===== src/rtl/fetch_pkg.sv =====
// Types and constants shared by the instruction-fetch stage.
package fetch_pkg;

  typedef enum logic [1:0] {
    IDLE    = 2'd0,
    WAIT    = 2'd1,
    DISCARD = 2'd2
  } fetch_state_t;

  localparam logic [31:0] NOP_INSTR = 32'h0000_0013;
  localparam logic [31:0] RESET_PC  = 32'h0000_0000;

endpackage


===== src/rtl/ifid_reg.sv =====
// IF/ID pipeline register: load a new instruction, insert a bubble, or hold.
module ifid_reg #(
  parameter int                    DATA_WIDTH = 32,
  parameter logic [DATA_WIDTH-1:0] NOP_INSTR  = fetch_pkg::NOP_INSTR
) (
  input  logic                  clk_i,
  input  logic                  rst_n_i,
  input  logic                  i_load,
  input  logic                  i_kill,
  input  logic [DATA_WIDTH-1:0] i_instr,
  input  logic [DATA_WIDTH-1:0] i_pc,
  input  logic [DATA_WIDTH-1:0] i_pc_plus4,
  output logic [DATA_WIDTH-1:0] o_instr,
  output logic [DATA_WIDTH-1:0] o_pc,
  output logic [DATA_WIDTH-1:0] o_pc_plus4,
  output logic                  o_valid
);

  logic [DATA_WIDTH-1:0] r_instr;
  logic [DATA_WIDTH-1:0] r_pc;
  logic [DATA_WIDTH-1:0] r_pc_plus4;
  logic                  r_valid;

  // Load has priority; a kill drops the slot to a NOP bubble but keeps the PCs.
  always_ff @(posedge clk_i or negedge rst_n_i) begin
    if (!rst_n_i) begin
      r_instr    <= NOP_INSTR;
      r_pc       <= {DATA_WIDTH{1'b0}};
      r_pc_plus4 <= {DATA_WIDTH{1'b0}};
      r_valid    <= 1'b0;
    end else if (i_load) begin
      r_instr    <= i_instr;
      r_pc       <= i_pc;
      r_pc_plus4 <= i_pc_plus4;
      r_valid    <= 1'b1;
    end else if (i_kill) begin
      r_instr    <= NOP_INSTR;
      r_valid    <= 1'b0;
    end
  end

  assign o_instr    = r_instr;
  assign o_pc       = r_pc;
  assign o_pc_plus4 = r_pc_plus4;
  assign o_valid    = r_valid;

endmodule


===== src/rtl/fetch_stage.sv =====
// Instruction-fetch stage: PC register, single-outstanding imem FSM, one-entry
// hold buffer for responses that land while decode is stalled.
module fetch_stage #(
  parameter int                    DATA_WIDTH = 32,
  parameter logic [DATA_WIDTH-1:0] RESET_PC   = fetch_pkg::RESET_PC,
  parameter logic [DATA_WIDTH-1:0] NOP_INSTR  = fetch_pkg::NOP_INSTR
) (
  input  logic                  clk_i,
  input  logic                  rst_n_i,
  input  logic                  PCSrc_i,
  input  logic [DATA_WIDTH-1:0] PCTarget_i,
  input  logic                  Stall_i,
  output logic                  imem_req_o,
  output logic [DATA_WIDTH-1:0] imem_addr_o,
  input  logic                  imem_rvalid_i,
  input  logic [DATA_WIDTH-1:0] imem_rdata_i,
  output logic [DATA_WIDTH-1:0] Instr_o,
  output logic [DATA_WIDTH-1:0] PC_o,
  output logic [DATA_WIDTH-1:0] PCPlus4_o,
  output logic                  Valid_o
);

  import fetch_pkg::*;

  localparam logic [DATA_WIDTH-1:0] PC_STEP    = {{(DATA_WIDTH-3){1'b0}}, 3'd4};
  localparam logic [DATA_WIDTH-1:0] ALIGN_MASK = {{(DATA_WIDTH-2){1'b1}}, 2'b00};

  fetch_state_t          r_state, w_state_nxt;
  logic [DATA_WIDTH-1:0] r_pc, w_pc_nxt;
  logic                  r_hold_valid;
  logic [DATA_WIDTH-1:0] r_hold_instr, r_hold_pc;

  logic                  w_valid, w_accept, w_req;
  logic                  w_load, w_kill, w_hold_set, w_hold_clr;
  logic [DATA_WIDTH-1:0] w_addr, w_target, w_pc_plus4, w_hold_pc_plus4;
  logic [DATA_WIDTH-1:0] w_ld_instr, w_ld_pc, w_ld_pc_plus4;

  assign w_accept        = !w_valid || !Stall_i;
  assign w_target        = PCTarget_i & ALIGN_MASK;
  assign w_pc_plus4      = r_pc + PC_STEP;
  assign w_hold_pc_plus4 = r_hold_pc + PC_STEP;

  // Next-state, PC, request and IF/ID control; a redirect overrides everything.
  always_comb begin
    w_state_nxt   = r_state;
    w_pc_nxt      = r_pc;
    w_req         = 1'b0;
    w_addr        = r_pc;
    w_load        = 1'b0;
    w_kill        = 1'b0;
    w_hold_set    = 1'b0;
    w_hold_clr    = 1'b0;
    w_ld_instr    = imem_rdata_i;
    w_ld_pc       = r_pc;
    w_ld_pc_plus4 = w_pc_plus4;
    if (PCSrc_i) begin
      w_pc_nxt   = w_target;
      w_kill     = 1'b1;
      w_hold_clr = 1'b1;
      case (r_state)
        WAIT, DISCARD: w_state_nxt = imem_rvalid_i ? IDLE : DISCARD;
        default:       w_state_nxt = IDLE;
      endcase
    end else begin
      case (r_state)
        IDLE: begin
          if (w_accept && r_hold_valid) begin
            w_load        = 1'b1;
            w_ld_instr    = r_hold_instr;
            w_ld_pc       = r_hold_pc;
            w_ld_pc_plus4 = w_hold_pc_plus4;
            w_pc_nxt      = w_hold_pc_plus4;
            w_hold_clr    = 1'b1;
          end else if (w_accept) begin
            w_req       = 1'b1;
            w_state_nxt = WAIT;
          end else begin
            w_state_nxt = IDLE;
          end
        end
        WAIT: begin
          if (imem_rvalid_i && w_accept) begin
            w_load   = 1'b1;
            w_pc_nxt = w_pc_plus4;
            w_req    = 1'b1;
            w_addr   = w_pc_plus4;
          end else if (imem_rvalid_i) begin
            w_hold_set  = 1'b1;
            w_state_nxt = IDLE;
          end else begin
            w_state_nxt = WAIT;
          end
        end
        DISCARD: w_state_nxt = imem_rvalid_i ? IDLE : DISCARD;
        default: w_state_nxt = IDLE;
      endcase
      w_kill = w_valid && !Stall_i && !w_load;
    end
  end

  // PC, FSM state and hold buffer.
  always_ff @(posedge clk_i or negedge rst_n_i) begin
    if (!rst_n_i) begin
      r_state      <= IDLE;
      r_pc         <= RESET_PC;
      r_hold_valid <= 1'b0;
      r_hold_instr <= NOP_INSTR;
      r_hold_pc    <= {DATA_WIDTH{1'b0}};
    end else begin
      r_state <= w_state_nxt;
      r_pc    <= w_pc_nxt;
      if (w_hold_clr) begin
        r_hold_valid <= 1'b0;
      end else if (w_hold_set) begin
        r_hold_valid <= 1'b1;
        r_hold_instr <= imem_rdata_i;
        r_hold_pc    <= r_pc;
      end
    end
  end

  // The FSM idles in IDLE during reset, so the request is masked explicitly.
  assign imem_req_o  = w_req && rst_n_i;
  assign imem_addr_o = w_addr;

  ifid_reg #(
    .DATA_WIDTH (DATA_WIDTH),
    .NOP_INSTR  (NOP_INSTR)
  ) u_ifid (
    .clk_i      (clk_i),
    .rst_n_i    (rst_n_i),
    .i_load     (w_load),
    .i_kill     (w_kill),
    .i_instr    (w_ld_instr),
    .i_pc       (w_ld_pc),
    .i_pc_plus4 (w_ld_pc_plus4),
    .o_instr    (Instr_o),
    .o_pc       (PC_o),
    .o_pc_plus4 (PCPlus4_o),
    .o_valid    (w_valid)
  );

  assign Valid_o = w_valid;

endmodule


===== config.mk =====
export PLATFORM = ihp-sg13g2
export DESIGN_NAME = fetch_stage
export DESIGN_NICKNAME = d
export VERILOG_FILES = /design/src/rtl/fetch_pkg.sv /design/src/rtl/ifid_reg.sv /design/src/rtl/fetch_stage.sv
export SDC_FILE = /design/constraint.sdc
export NUM_CORES = 1
export LEC_CHECK = 0
export BUFFER_PORTS_ARGS = -buffer_cell sg13g2_buf_2
export CORE_ASPECT_RATIO = 0.75
export CORE_UTILIZATION = 50
export DETAILED_ROUTE_END_ITERATION = 8
export MAX_ROUTING_LAYER = Metal4
export PLACE_DENSITY = 0.79
export SLEW_MARGIN = 10
export SYNTH_ARGS = -nofsm -noshare
export SYNTH_HDL_FRONTEND = slang
export SYNTH_HIERARCHICAL = 1
export SYNTH_SLANG_ARGS = --single-unit

===== constraint.sdc =====
create_clock -name clk_i -period 2.2 [get_ports clk_i]
set_clock_uncertainty 0.2 [all_clocks]
set_input_delay 0.33 -clock clk_i [delete_from_list [all_inputs] [get_ports clk_i]]
set_output_delay 0.33 -clock clk_i [all_outputs]
set_load 0.005 [all_outputs]

==> key figures, run 1 <==
Clocking
  • CTS tree: built
  • Clock H-tree levels: 5
  • CTS max path bufs: 3
  • Clock Latency Late Sink: 370 ps
  • CTS clk-pin slew, worst paths: 30 ps
  • Root Buffer: buf_8
  • CTS Buf Count: 49
  • Sink Count: 196

Cells and area
  • Post-route insts no fill: 1525
  • Share of layout cells above drive strength 1: 21.5%
  • Most frequent cells in the layout: buf_2 (228), dfrbpq_1 (182), buf_1 (160)
  • Fin nets: 1592
  • N_diodes: 0
  • Util after Layout: 61.2%
  • Area Overhead vs Synth: 20.9%
  • Most common cell after layout, fill and taps aside: buf_2
  • Finished Cell Area: 24900 sq um

Placed design
  • DP Cell Count: 1380
  • Port buffer count: 196
  • Pre-CTS setup slack: 133 ps
  • RD Place Congestion: 0.662
  • Placed cell area: 22200 sq um
  • Dpl hpwl: 35800 um

Global routing
  • GRT Resource Usage Total: 14.7%
  • Global-route wire length before repair: 71400 um
  • Vias in the first global route: 9981
  • Initial antenna violation count: 0
  • GR Overflow Total: 0
  • Largest net degree at the start of global routing: 17

Floorplanning
  • # IOs: 199
  • Tap Cells: 0
  • Core area: 40700 sq um
  • Core Rows: 46
  • Initial Util: 50.7%
  • DIE WIDTH: 270 um
  • Die ar.: 56800 sq um
  • Die height: 211 um

Timing
  • Max Clk Rate: 452 MHz
  • Max-fanout violation count: 1
  • Worst slew margin: 86.1%
  • Hold_ws: 22.9 ps
  • Slew of the pin with the lowest slew margin: 349 ps
  • Period utilisation layout: 100%
  • Final setup viols: 1
  • Worst setup margin: -10.7 ps
  • Final hold vios: 0
  • RSZ-0062 raised after global routing: true
  • Max-slew violation count: 0
  • Final Critical Period: 2210 ps

Setup path
  • Worst R2R End: u_ifid/o_pc_plus4[18]
  • Crit Path Class: reg -> out
  • CP max FO: 4
  • Slowest cell on the critical path: dfrbpq_2
  • Crit path launch: r_pc[2]
  • Crit path launch type: flop
  • Critical Path, Cell by Cell: buf_1 -> nand4_1 -> buf_2 -> nor4_2 -> buf_4 -> nand4_1 -> nor2_1 -> xor2_1 -> buf_2
  • FF-to-FF setup slack: 250 ps
  • WP data required: 1670 ps
  • R2R depth: 8
  • Worst EP arrival: 1680 ps
  • CP Capture Type: output pin
  • Critical path's largest stage delay: 200 ps
  • R2r startpoint: r_hold_pc[2]

Outcome
  • Failing checks: max-fanout violations, negative setup slack
  • Status: complete, but fails checks

Route
  • Per-cell routed wire length: 31.1 um
  • Routed vias/inst: 6.36
  • Vias: 9696
  • Drt drc: 0
  • First drt pass iteration count: 5
  • Routed Antenna Nets: 0
  • 1st-iter DRT viols: 593
  • Final WL: 47400 um

Worst hold path
  • Worst hold-check path type: in -> reg
  • WHS Path Cells: 3
  • Worst hold start: PCTarget_i[21]
  • Hold Path End: r_pc[21]

Power and ir drop
  • Clock Power Share: 28.6%
  • Flop pwr share: 54.4%
  • Pint: 9.05 mW
  • P per Cell Area: 458 nW/um^2
  • Switching fraction of total power: 20.7%
  • Leak: 1170 nW
  • Comb power frac: 16.9%
  • Maximum VDD drop: 6.56 mV
  • Switching Power: 2.37 mW

Synth
  • Synthesized area per cell: 18.1 sq um
  • Primary FF master, synth: dfrbpq_1
  • Post-synthesis sequential area ratio: 46.5%
  • Yosys warns: 4
  • Post-Synthesis Net Count: 1210
  • Syn Inst Count: 1141
  • Synth unique cells: 35
  • Synth Cell Area: 20600 sq um
  • Synth Register Bits: 196

Job
  • Max-Cap Viols: 0
-- how the worst max path moves through the flow --
stage                 endpoint  slack (ps)  cells past startpoint
3_5_place_dp   imem_addr_o[31]         130                      7
2_1_floorplan  imem_addr_o[27]         380                      7
3_3_place_gp   imem_addr_o[31]         170                      7
4_1_cts        imem_addr_o[26]           5                      8
5_1_grt        imem_addr_o[30]        -110                      7
6_report       imem_addr_o[20]         -10                      9
-- critical path: cells and delay by family, from the launching register on --
family	cells	cell delay [ps]
AND/OR/NAND/NOR	4	490
buffers and inverters	4	470
flip-flops	1	200
XOR/XNOR	1	150
-- state kept, by name (all words and copies together), names as in the netlist --
signal             cells
u_ifid/o_instr        32
r_hold_pc             32
u_ifid/o_valid         1
u_ifid/o_pc           32
u_ifid/o_pc_plus4     32
r_state                2
r_pc                  32
r_hold_valid           1
r_hold_instr          32
-- metal layers --
layer	GRT usage, %	part of all wire (%)	vias up	wire length (um)
Metal5	-	0	-	0
Metal4	0.326	4.9	0	2340
Metal3	17.4	45	394	21200
Metal2	25.8	50	4463	23800
Metal1	-	-	4839	-
-- kinds of logic after synthesis --
kind of cell           Yosys count  synth area share, %
AND/OR/NAND/NOR                352                 15.2
flip-flops                     196                 46.5
AO/OA/AOI/OAI                  195                 9.70
multiplexers                   159                 14.0
buffers and inverters          149                 8.21
XOR/XNOR                        90                 6.33
-- repair_timing --
action / CTS / global route
gates resized for setup: 10 / 27
endpoints found under the setup margin: 23 / 26
setup buffers: 13 / 29
endpoints found under the hold margin: 48 / 1
gates cloned: 0 / 0
hold buffers: 49 / 1
pin swaps: 7 / 24
-- final cells by class --
| class | instances | area [sq um] |
|---|---|---|
| Clock buffer | 49 | 1500 |
| Clock inverter | 4 | 21.8 |
| Fill cell | 2062 | 15800 |
| Inverter | 30 | 163 |
| Multi-Input combinational cell | 796 | 9370 |
| Sequential cell | 196 | 9630 |
| Timing Repair Buffer | 450 | 4250 |
-- power by group through the flow --
stage	registers [mW]	clock network, mW	logic [mW]
after detailed placement	6.24	0	1.85
final	6.22	3.27	1.93
after global routing	6.29	3.44	2.13
after global placement	6.21	0	1.81
after floorplan	6.11	0	1.24
after CTS	6.21	3.29	1.92
-- per-stage QoR --
| stage | power (mW) | setup TNS (ps) |
|---|---|---|
| finish | 11.4 | -10.7 |
| global route | 11.9 | -785 |
| detailed placement | 8.09 | 0 |
| CTS | 11.4 | 0 |
| global placement | 8.03 | 0 |
| floorplan | 7.35 | 0 |
-- cells in the mapped netlist (18+ instances only) --
cell      number  area, sq um
xnor2_1       64          929
nand3_1       36          327
a21o_1        34          432
a21oi_1       35          318
nor3_1        21          191
dfrbpq_1     196         9600
buf_2         39          354
mux2_1       157         2850
inv_1         30          163
a22oi_1       18          195
buf_8         20          472
buf_1         44          319
and2_1        45          408
nor2_1        38          276
xor2_1        26          377
nand2_1      121          878
nand4_1       25          272
o21ai_1       94          853
Note: power is estimated with default switching activity, not from simulation.
==> run 2: changes to the inputs <==
--- a/config.mk
+++ b/config.mk
@@ -10,7 +10,7 @@
 export CORE_UTILIZATION = 50
 export DETAILED_ROUTE_END_ITERATION = 8
 export MAX_ROUTING_LAYER = Metal4
-export PLACE_DENSITY = 0.79
+export PLACE_DENSITY = 0.73
 export SLEW_MARGIN = 10
 export SYNTH_ARGS = -nofsm -noshare
 export SYNTH_HDL_FRONTEND = slang
==> key figures, run 2 (synthesized netlist as in run 1, its figures left out) <==
Timing
  • Worst slew margin: 85.3% (was 86.1%)
  • Final setup viols: 0 (was 1)
  • Hold_ws: 24.6 ps (was 22.9 ps)
  • Final hold vios: 0 (unchanged)
  • RSZ-0062 raised after global routing: true (unchanged)
  • Slew of the pin with the lowest slew margin: 367 ps (was 349 ps)
  • Max-slew violation count: 0 (unchanged)
  • Final Critical Period: 2190 ps (was 2210 ps)
  • Max-fanout violation count: 1 (unchanged)
  • Final TNS setup: 0 ps (was -10.7 ps)
  • Max Clk Rate: 457 MHz (was 452 MHz)
  • Period utilisation layout: 99.5% (was 100%)
  • Worst setup margin: 10.4 ps (was -10.7 ps)

Setup path
  • Slowest cell on the critical path: dfrbpq_2 (unchanged)
  • Worst setup endpoint: imem_addr_o[28] (was imem_addr_o[20])
  • WP data required: 1670 ps (about the same)
  • Most used cell along the critical path: buf_1
  • Worst EP arrival: 1660 ps (was 1680 ps)
  • R2r startpoint: r_hold_pc[6] (was r_hold_pc[2])
  • CP Capture Type: output pin (unchanged)
  • Critical path's largest stage delay: 190 ps (was 200 ps)
  • Worst R2R End: u_ifid/o_pc_plus4[19] (was u_ifid/o_pc_plus4[18])
  • FF-to-FF setup slack: 200 ps (was 250 ps)
  • CP top delay family: simple AND/OR/NAND/NOR gates (unchanged)
  • R2R depth: 9 (was 8)
  • Crit path launch: r_pc[3] (was r_pc[2])
  • Worst path bufs/invs: 4 (unchanged)
  • Critical Path, Cell by Cell: and4_1 -> nand4_1 -> buf_4 -> buf_1 -> buf_1 -> nor4_2 -> nand2_1 -> xnor2_1 -> buf_2 (was buf_1 -> nand4_1 -> buf_2 -> nor4_2 -> buf_4 -> nand4_1 -> nor2_1 -> xor2_1 -> buf_2)
  • CP Depth: 9 (unchanged)
  • Crit path launch type: flop (unchanged)
  • CP max FO: 6 (was 4)
  • Crit Path Class: reg -> out (unchanged)

Route
  • Vias: 9438 (was 9696)
  • 1st-iter DRT viols: 559 (was 593)
  • First drt pass iteration count: 5 (unchanged)
  • Metal3 routed WL: 21400 um (was 21200 um)
  • Drt drc: 0 (unchanged)
  • Metal2 Wirelength: 22400 um (was 23800 um)
  • WL Metal4: 1460 um (was 2340 um)
  • Per-cell routed wire length: 30.0 um (was 31.1 um)
  • Final WL: 45300 um (was 47400 um)
  • Routed vias/inst: 6.24 (was 6.36)
  • Routed Antenna Nets: 0 (unchanged)

Cells and area
  • Share of layout cells above drive strength 1: 21.5% (about the same)
  • Most common cell after layout, fill and taps aside: buf_2 (unchanged)
  • N_diodes: 0 (unchanged)
  • Area Overhead vs Synth: 20.5% (was 20.9%)
  • Most frequent cells in the layout: buf_2 (224), dfrbpq_1 (188), mux2_1 (157) (was buf_2 (228), dfrbpq_1 (182), buf_1 (160))
  • Util after Layout: 61.1% (was 61.2%)
  • Fin nets: 1579 (was 1592)
  • Finished Cell Area: 24900 sq um (about the same)

Floorplanning
  • Tap Cells: 0 (unchanged)
  • # IOs: 199 (unchanged)
  • Die ar.: 56800 sq um (unchanged)
  • DIE WIDTH: 270 um (unchanged)
  • Core area: 40700 sq um (unchanged)
  • Core Rows: 46 (unchanged)
  • Die height: 211 um (unchanged)
  • Initial Util: 50.7% (unchanged)

Power and ir drop
  • Clock Power Share: 28.8% (was 28.6%)
  • Pint: 9.05 mW (about the same)
  • Flop pwr share: 54.4% (about the same)
  • Switching Power: 2.33 mW (was 2.37 mW)
  • Leak: 1170 nW (about the same)
  • Comb power frac: 16.8% (was 16.9%)
  • Switching fraction of total power: 20.5% (was 20.7%)
  • Maximum VDD drop: 22.8 mV (was 6.56 mV)
  • P per Cell Area: 458 nW/um^2 (about the same)

Clocking
  • CTS clk-pin slew, worst paths: 30 ps (about the same)
  • Clock H-tree levels: 5 (unchanged)
  • Sink Count: 196 (unchanged)
  • Clock Latency Late Sink: 370 ps (about the same)
  • CTS Buf Count: 49 (unchanged)
  • Root Buffer: buf_8 (unchanged)
  • CTS max path bufs: 3 (unchanged)
  • CTS tree: built (unchanged)

Job
  • Max-Cap Viols: 0 (unchanged)

Placed design
  • RD Place Congestion: 0.651 (was 0.662)
  • Pre-CTS setup slack: 219 ps (was 133 ps)
  • Dpl hpwl: 35000 um (was 35800 um)
  • Port buffer count: 196 (unchanged)
  • Placed cell area: 22200 sq um (about the same)

Global routing
  • Initial antenna violation count: 0 (unchanged)
  • Largest net degree at the start of global routing: 17 (unchanged)
  • GR Overflow Total: 0 (unchanged)
  • Global-route wire length before repair: 68700 um (was 71400 um)
  • Vias in the first global route: 9953 (was 9981)
  • GRT Resource Usage Total: 14.2% (was 14.7%)

Worst hold path
  • Worst hold-check path type: in -> reg (unchanged)

Outcome
  • Status: complete, but fails checks (unchanged)
  • Failing checks: max-fanout violations (was max-fanout violations, negative setup slack)
-- run 2: cell count changes in the layout (fill, tap and decap cells not counted), moves of 2 or more --
cell      delta
buf_8        +2
buf_1       -11
dfrbpq_1     +6
dfrbpq_2     -6
and2_1       -2
buf_2        -4
and2_2       +2
-- run 2: what timing repair did --
item / in CTS / in global routing
setup buffers: 6 / 17
pin swaps: 5 / 16
setup endpoints to repair: 17 / 22
gates resized for setup: 8 / 31
endpoints found under the hold margin: 48 / 1
hold buffers: 48 / 1
-- run 2: routing by layer --
| metal | up-vias | part of all wire, % | global-route usage (%) |
|---|---|---|---|
| Metal1 | 4811 | - | - |
| Metal2 | 4348 | 50 | 23.3 |
| Metal3 | 279 | 47 | 18.0 |
| Metal4 | 0 | 3.2 | 0.204 |
| Metal5 | - | 0 | - |
-- run 2: how the worst min path moves through the flow --
stage | from | end | cells after the start
after floorplan | r_hold_instr[0] | r_hold_instr[0] | 2
after global placement | r_hold_instr[4] | r_hold_instr[4] | 2
after detailed placement | r_hold_instr[1] | r_hold_instr[1] | 2
after CTS | PCTarget_i[25] | r_pc[25] | 3
after global routing | PCTarget_i[14] | r_pc[14] | 3
final | PCTarget_i[25] | r_pc[25] | 3
-- run 2: worst register-to-register path: cells and delay by family (launching register included) --
family | cells | stage delay [ps]
xor+xnor | 1 | 160
simple gates | 4 | 690
compound gates | 1 | 100
mux | 1 | 140
buf+inv | 2 | 350
flops | 1 | 250
-- run 2: layout make-up --
type                       instances  area (sq um)
multi-input combinational        796          9390
clock inverter                     4          21.8
clock buffer                      49          1500
timing repair buffer             437          4180
inverter                          30           163
fill                            2065         15900
sequential                       196          9620
-- run 2: power by group through the flow --
stage                     registers, mW  logic [mW]  clock network (mW)
after global placement             6.21        1.82                   0
after floorplan                    6.11        1.24                   0
after global routing               6.26        2.10                3.46
final                              6.19        1.91                3.28
after CTS                          6.19        1.92                3.32
after detailed placement           6.23        1.85                   0
-- run 2: metrics by stage --
| stage | total power [mW] | std cells |
|---|---|---|
| finish | 11.4 | 1512 |
| global route | 11.8 | 1512 |
| CTS | 11.4 | 1494 |
| detailed placement | 8.07 | 1387 |
| global placement | 8.03 | 1387 |
| floorplan | 7.35 | 1141 |
==> run 3: changes to the inputs <==
--- a/config.mk
+++ b/config.mk
@@ -7,10 +7,10 @@
 export LEC_CHECK = 0
 export BUFFER_PORTS_ARGS = -buffer_cell sg13g2_buf_2
 export CORE_ASPECT_RATIO = 0.75
-export CORE_UTILIZATION = 50
+export CORE_UTILIZATION = 58
 export DETAILED_ROUTE_END_ITERATION = 8
 export MAX_ROUTING_LAYER = Metal4
-export PLACE_DENSITY = 0.73
+export PLACE_DENSITY = 0.83
 export SLEW_MARGIN = 10
 export SYNTH_ARGS = -nofsm -noshare
 export SYNTH_HDL_FRONTEND = slang
==> constraint.sdc (replaced) <==
create_clock -name clk_i -period 2.2 [get_ports clk_i]
set_clock_uncertainty 0.2 [all_clocks]
set_input_delay 0.11 -clock clk_i [delete_from_list [all_inputs] [get_ports clk_i]]
set_output_delay 0.11 -clock clk_i [all_outputs]
set_load 0.005 [all_outputs]
==> key figures, run 3 (synthesized netlist as in run 1, its figures left out) <==
Timing
  • Final TNS setup: 0 ps (unchanged)
  • Worst slew margin: 86.2% (was 85.3%)
  • Slew of the pin with the lowest slew margin: 346 ps (was 367 ps)
  • Final setup viols: 0 (unchanged)
  • Final Critical Period: 2120 ps (was 2190 ps)
  • Period utilisation layout: 96.2% (was 99.5%)
  • Max-fanout violation count: 1 (unchanged)
  • Max-slew violation count: 0 (unchanged)
  • Final hold vios: 0 (unchanged)
  • Max Clk Rate: 473 MHz (was 457 MHz)

Floorplanning
  • Core area: 34500 sq um (was 40700 sq um)
  • Tap Cells: 0 (unchanged)
  • Core Rows: 42 (was 46)
  • # IOs: 199 (unchanged)
  • DIE WIDTH: 253 um (was 270 um)
  • Die ar.: 50100 sq um (was 56800 sq um)
  • Die height: 198 um (was 211 um)
  • Initial Util: 59.8% (was 50.7%)

Route
  • Vias: 9724 (was 9438)
  • Final WL: 47500 um (was 45300 um)
  • 1st-iter DRT viols: 772 (was 559)
  • Routed Antenna Nets: 0 (unchanged)
  • Routed vias/inst: 6.45 (was 6.24)
  • First drt pass iteration count: 5 (unchanged)
  • Per-cell routed wire length: 31.5 um (was 30.0 um)
  • Drt drc: 0 (unchanged)

Clocking
  • CTS tree: built (unchanged)
  • CTS max path bufs: 3 (unchanged)
  • Clock H-tree levels: 5 (unchanged)
  • CTS Buf Count: 49 (unchanged)
  • Clock Latency Late Sink: 380 ps (was 370 ps)
  • Sink Count: 196 (unchanged)
  • CTS clk-pin slew, worst paths: 30 ps (about the same)
  • Root Buffer: buf_8 (unchanged)

Cells and area
  • Layout fillers: 1516 (was 2065)
  • Area of the multi-input gates: 9350 sq um (was 9390 sq um)
  • Share of layout cells above drive strength 1: 18.9% (was 21.5%)
  • Fin nets: 1575 (was 1579)
  • Most common cell after layout, fill and taps aside: buf_2 (unchanged)
  • Area Overhead vs Synth: 20.5% (about the same)
  • Most frequent cells in the layout: buf_2 (209), dfrbpq_1 (192), mux2_1 (157) (was buf_2 (224), dfrbpq_1 (188), mux2_1 (157))
  • N_diodes: 0 (unchanged)
  • Register area: 9610 sq um (was 9620 sq um)
  • Finished Cell Area: 24900 sq um (about the same)

Setup path
  • Worst EP arrival: 1810 ps (was 1660 ps)
  • Critical path's largest stage delay: 250 ps (was 190 ps)
  • R2R depth: 9 (unchanged)
  • CP max FO: 5 (was 6)
  • Worst path bufs/invs: 2 (was 4)
  • Worst R2R End: u_ifid/o_pc_plus4[19] (unchanged)
  • Slowest cell on the critical path: and4_2 (was dfrbpq_2)
  • Crit path launch type: flop (unchanged)
  • FF-to-FF setup slack: 170 ps (was 200 ps)
  • Critical Path, Cell by Cell: and4_2 -> nand4_1 -> buf_2 -> nor4_2 -> nand2_1 -> xnor2_1 -> buf_2 (was and4_1 -> nand4_1 -> buf_4 -> buf_1 -> buf_1 -> nor4_2 -> nand2_1 -> xnor2_1 -> buf_2)
  • Crit Path Class: reg -> out (unchanged)
  • Most used cell along the critical path: buf_2 (was buf_1)
  • R2r startpoint: r_hold_pc[6] (unchanged)
  • WP data required: 1890 ps (was 1670 ps)
  • CP top delay family: simple AND/OR/NAND/NOR gates (unchanged)
  • CP Capture Type: output pin (unchanged)

Worst hold path
  • Worst hold-check path type: in -> reg (unchanged)
  • Worst hold start: imem_rdata_i[0] (was PCTarget_i[25])
  • Hold Path End: r_hold_instr[0] (was r_pc[25])
  • WHS Path Cells: 3 (unchanged)

Power and ir drop
  • Leak: 795 nW (was 1170 nW)
  • Maximum VDD drop: 9.65 mV (was 22.8 mV)
  • P per Cell Area: 460 nW/um^2 (was 458 nW/um^2)
  • Total power: 11.4 mW (about the same)

Placed design
  • Placed cell area: 22100 sq um (was 22200 sq um)
  • Dpl hpwl: 35200 um (was 35000 um)
  • RD Place Congestion: 0.647 (was 0.651)
  • Port buffer count: 196 (unchanged)

Global routing
  • Largest net degree at the start of global routing: 17 (unchanged)
  • Vias in the first global route: 9999 (was 9953)
  • GRT Resource Usage Total: 16.9% (was 14.2%)
  • GR Overflow Total: 0 (unchanged)
  • Initial antenna violation count: 0 (unchanged)
  • Global-route wire length before repair: 72100 um (was 68700 um)

Outcome
  • Status: complete, but fails checks (unchanged)
  • Failing checks: max-fanout violations (unchanged)

Job
  • Max-Cap Viols: 0 (unchanged)
==> run 3: timing repair <==
| action | CTS | global route |
|---|---|---|
| setup buffers | 4 | 6 |
| endpoints found under the setup margin | 6 | 17 |
| pin swaps | 3 | 4 |
| hold buffers | 69 | 0 |
| resized for setup | 0 | 10 |
| hold endpoints to repair | 109 | 0 |
==> run 3: routing by layer <==
metal / track usage (%) / vias up / wire length [um]
Metal5: - / - / 0
Metal4: 0.158 / 0 / 2140
Metal3: 19.3 / 406 / 21000
Metal2: 30.6 / 4503 / 24400
Metal1: - / 4815 / -
==> run 3: stage by stage <==
step / hold WS [ps] / instances / utilization, % / setup slack, ps
floorplan: -8.71 / 1141 / - / 516
global placement: 71.7 / 1376 / 64.0 / 259
detailed placement: 75.2 / 1376 / 64.0 / 227
CTS: 56.9 / 1502 / 71.8 / 16.1
global route: 73.4 / 1508 / 72.0 / -51.7
finish: 81.0 / 1508 / 72.0 / 83.9
==> run 3: final cells by class <==
class,instances,share of cell area [%]
clock buffer,49,6.05
clock inverter,4,0.0876
inverter,30,0.657
multi-input combinational,796,37.6
sequential,196,38.6
timing repair buffer,433,17.0
==> run 3: where the power goes <==
group	internal, mW	switching, mW
clock	2.16	1.13
sequential	5.86	0.364
combinational	1.03	0.903
total	9.05	2.39
==> run 3: worst max-delay path by stage <==
stage                        from                    end  slack (ps)  cells after the start
after global placement    r_pc[5]               r_pc[31]         260                      8
after floorplan           r_pc[4]  u_ifid/o_pc_plus4[26]         520                     10
final                     r_pc[5]        imem_addr_o[29]          80                      7
after CTS                 r_pc[3]        imem_addr_o[30]          20                      7
after detailed placement  r_pc[5]               r_pc[27]         230                      8
after global routing      r_pc[5]        imem_addr_o[30]         -50                      7
==> run 3: worst reg2reg max path: stages, from the launching register on <==
cell,delay (ps)
dfrbpq_1,250
and4_1,260
nand3_1,170
buf_1,170
buf_1,190
nor2_1,150
xor2_1,210
nand2_1,110
o21ai_1,80
mux2_1,130
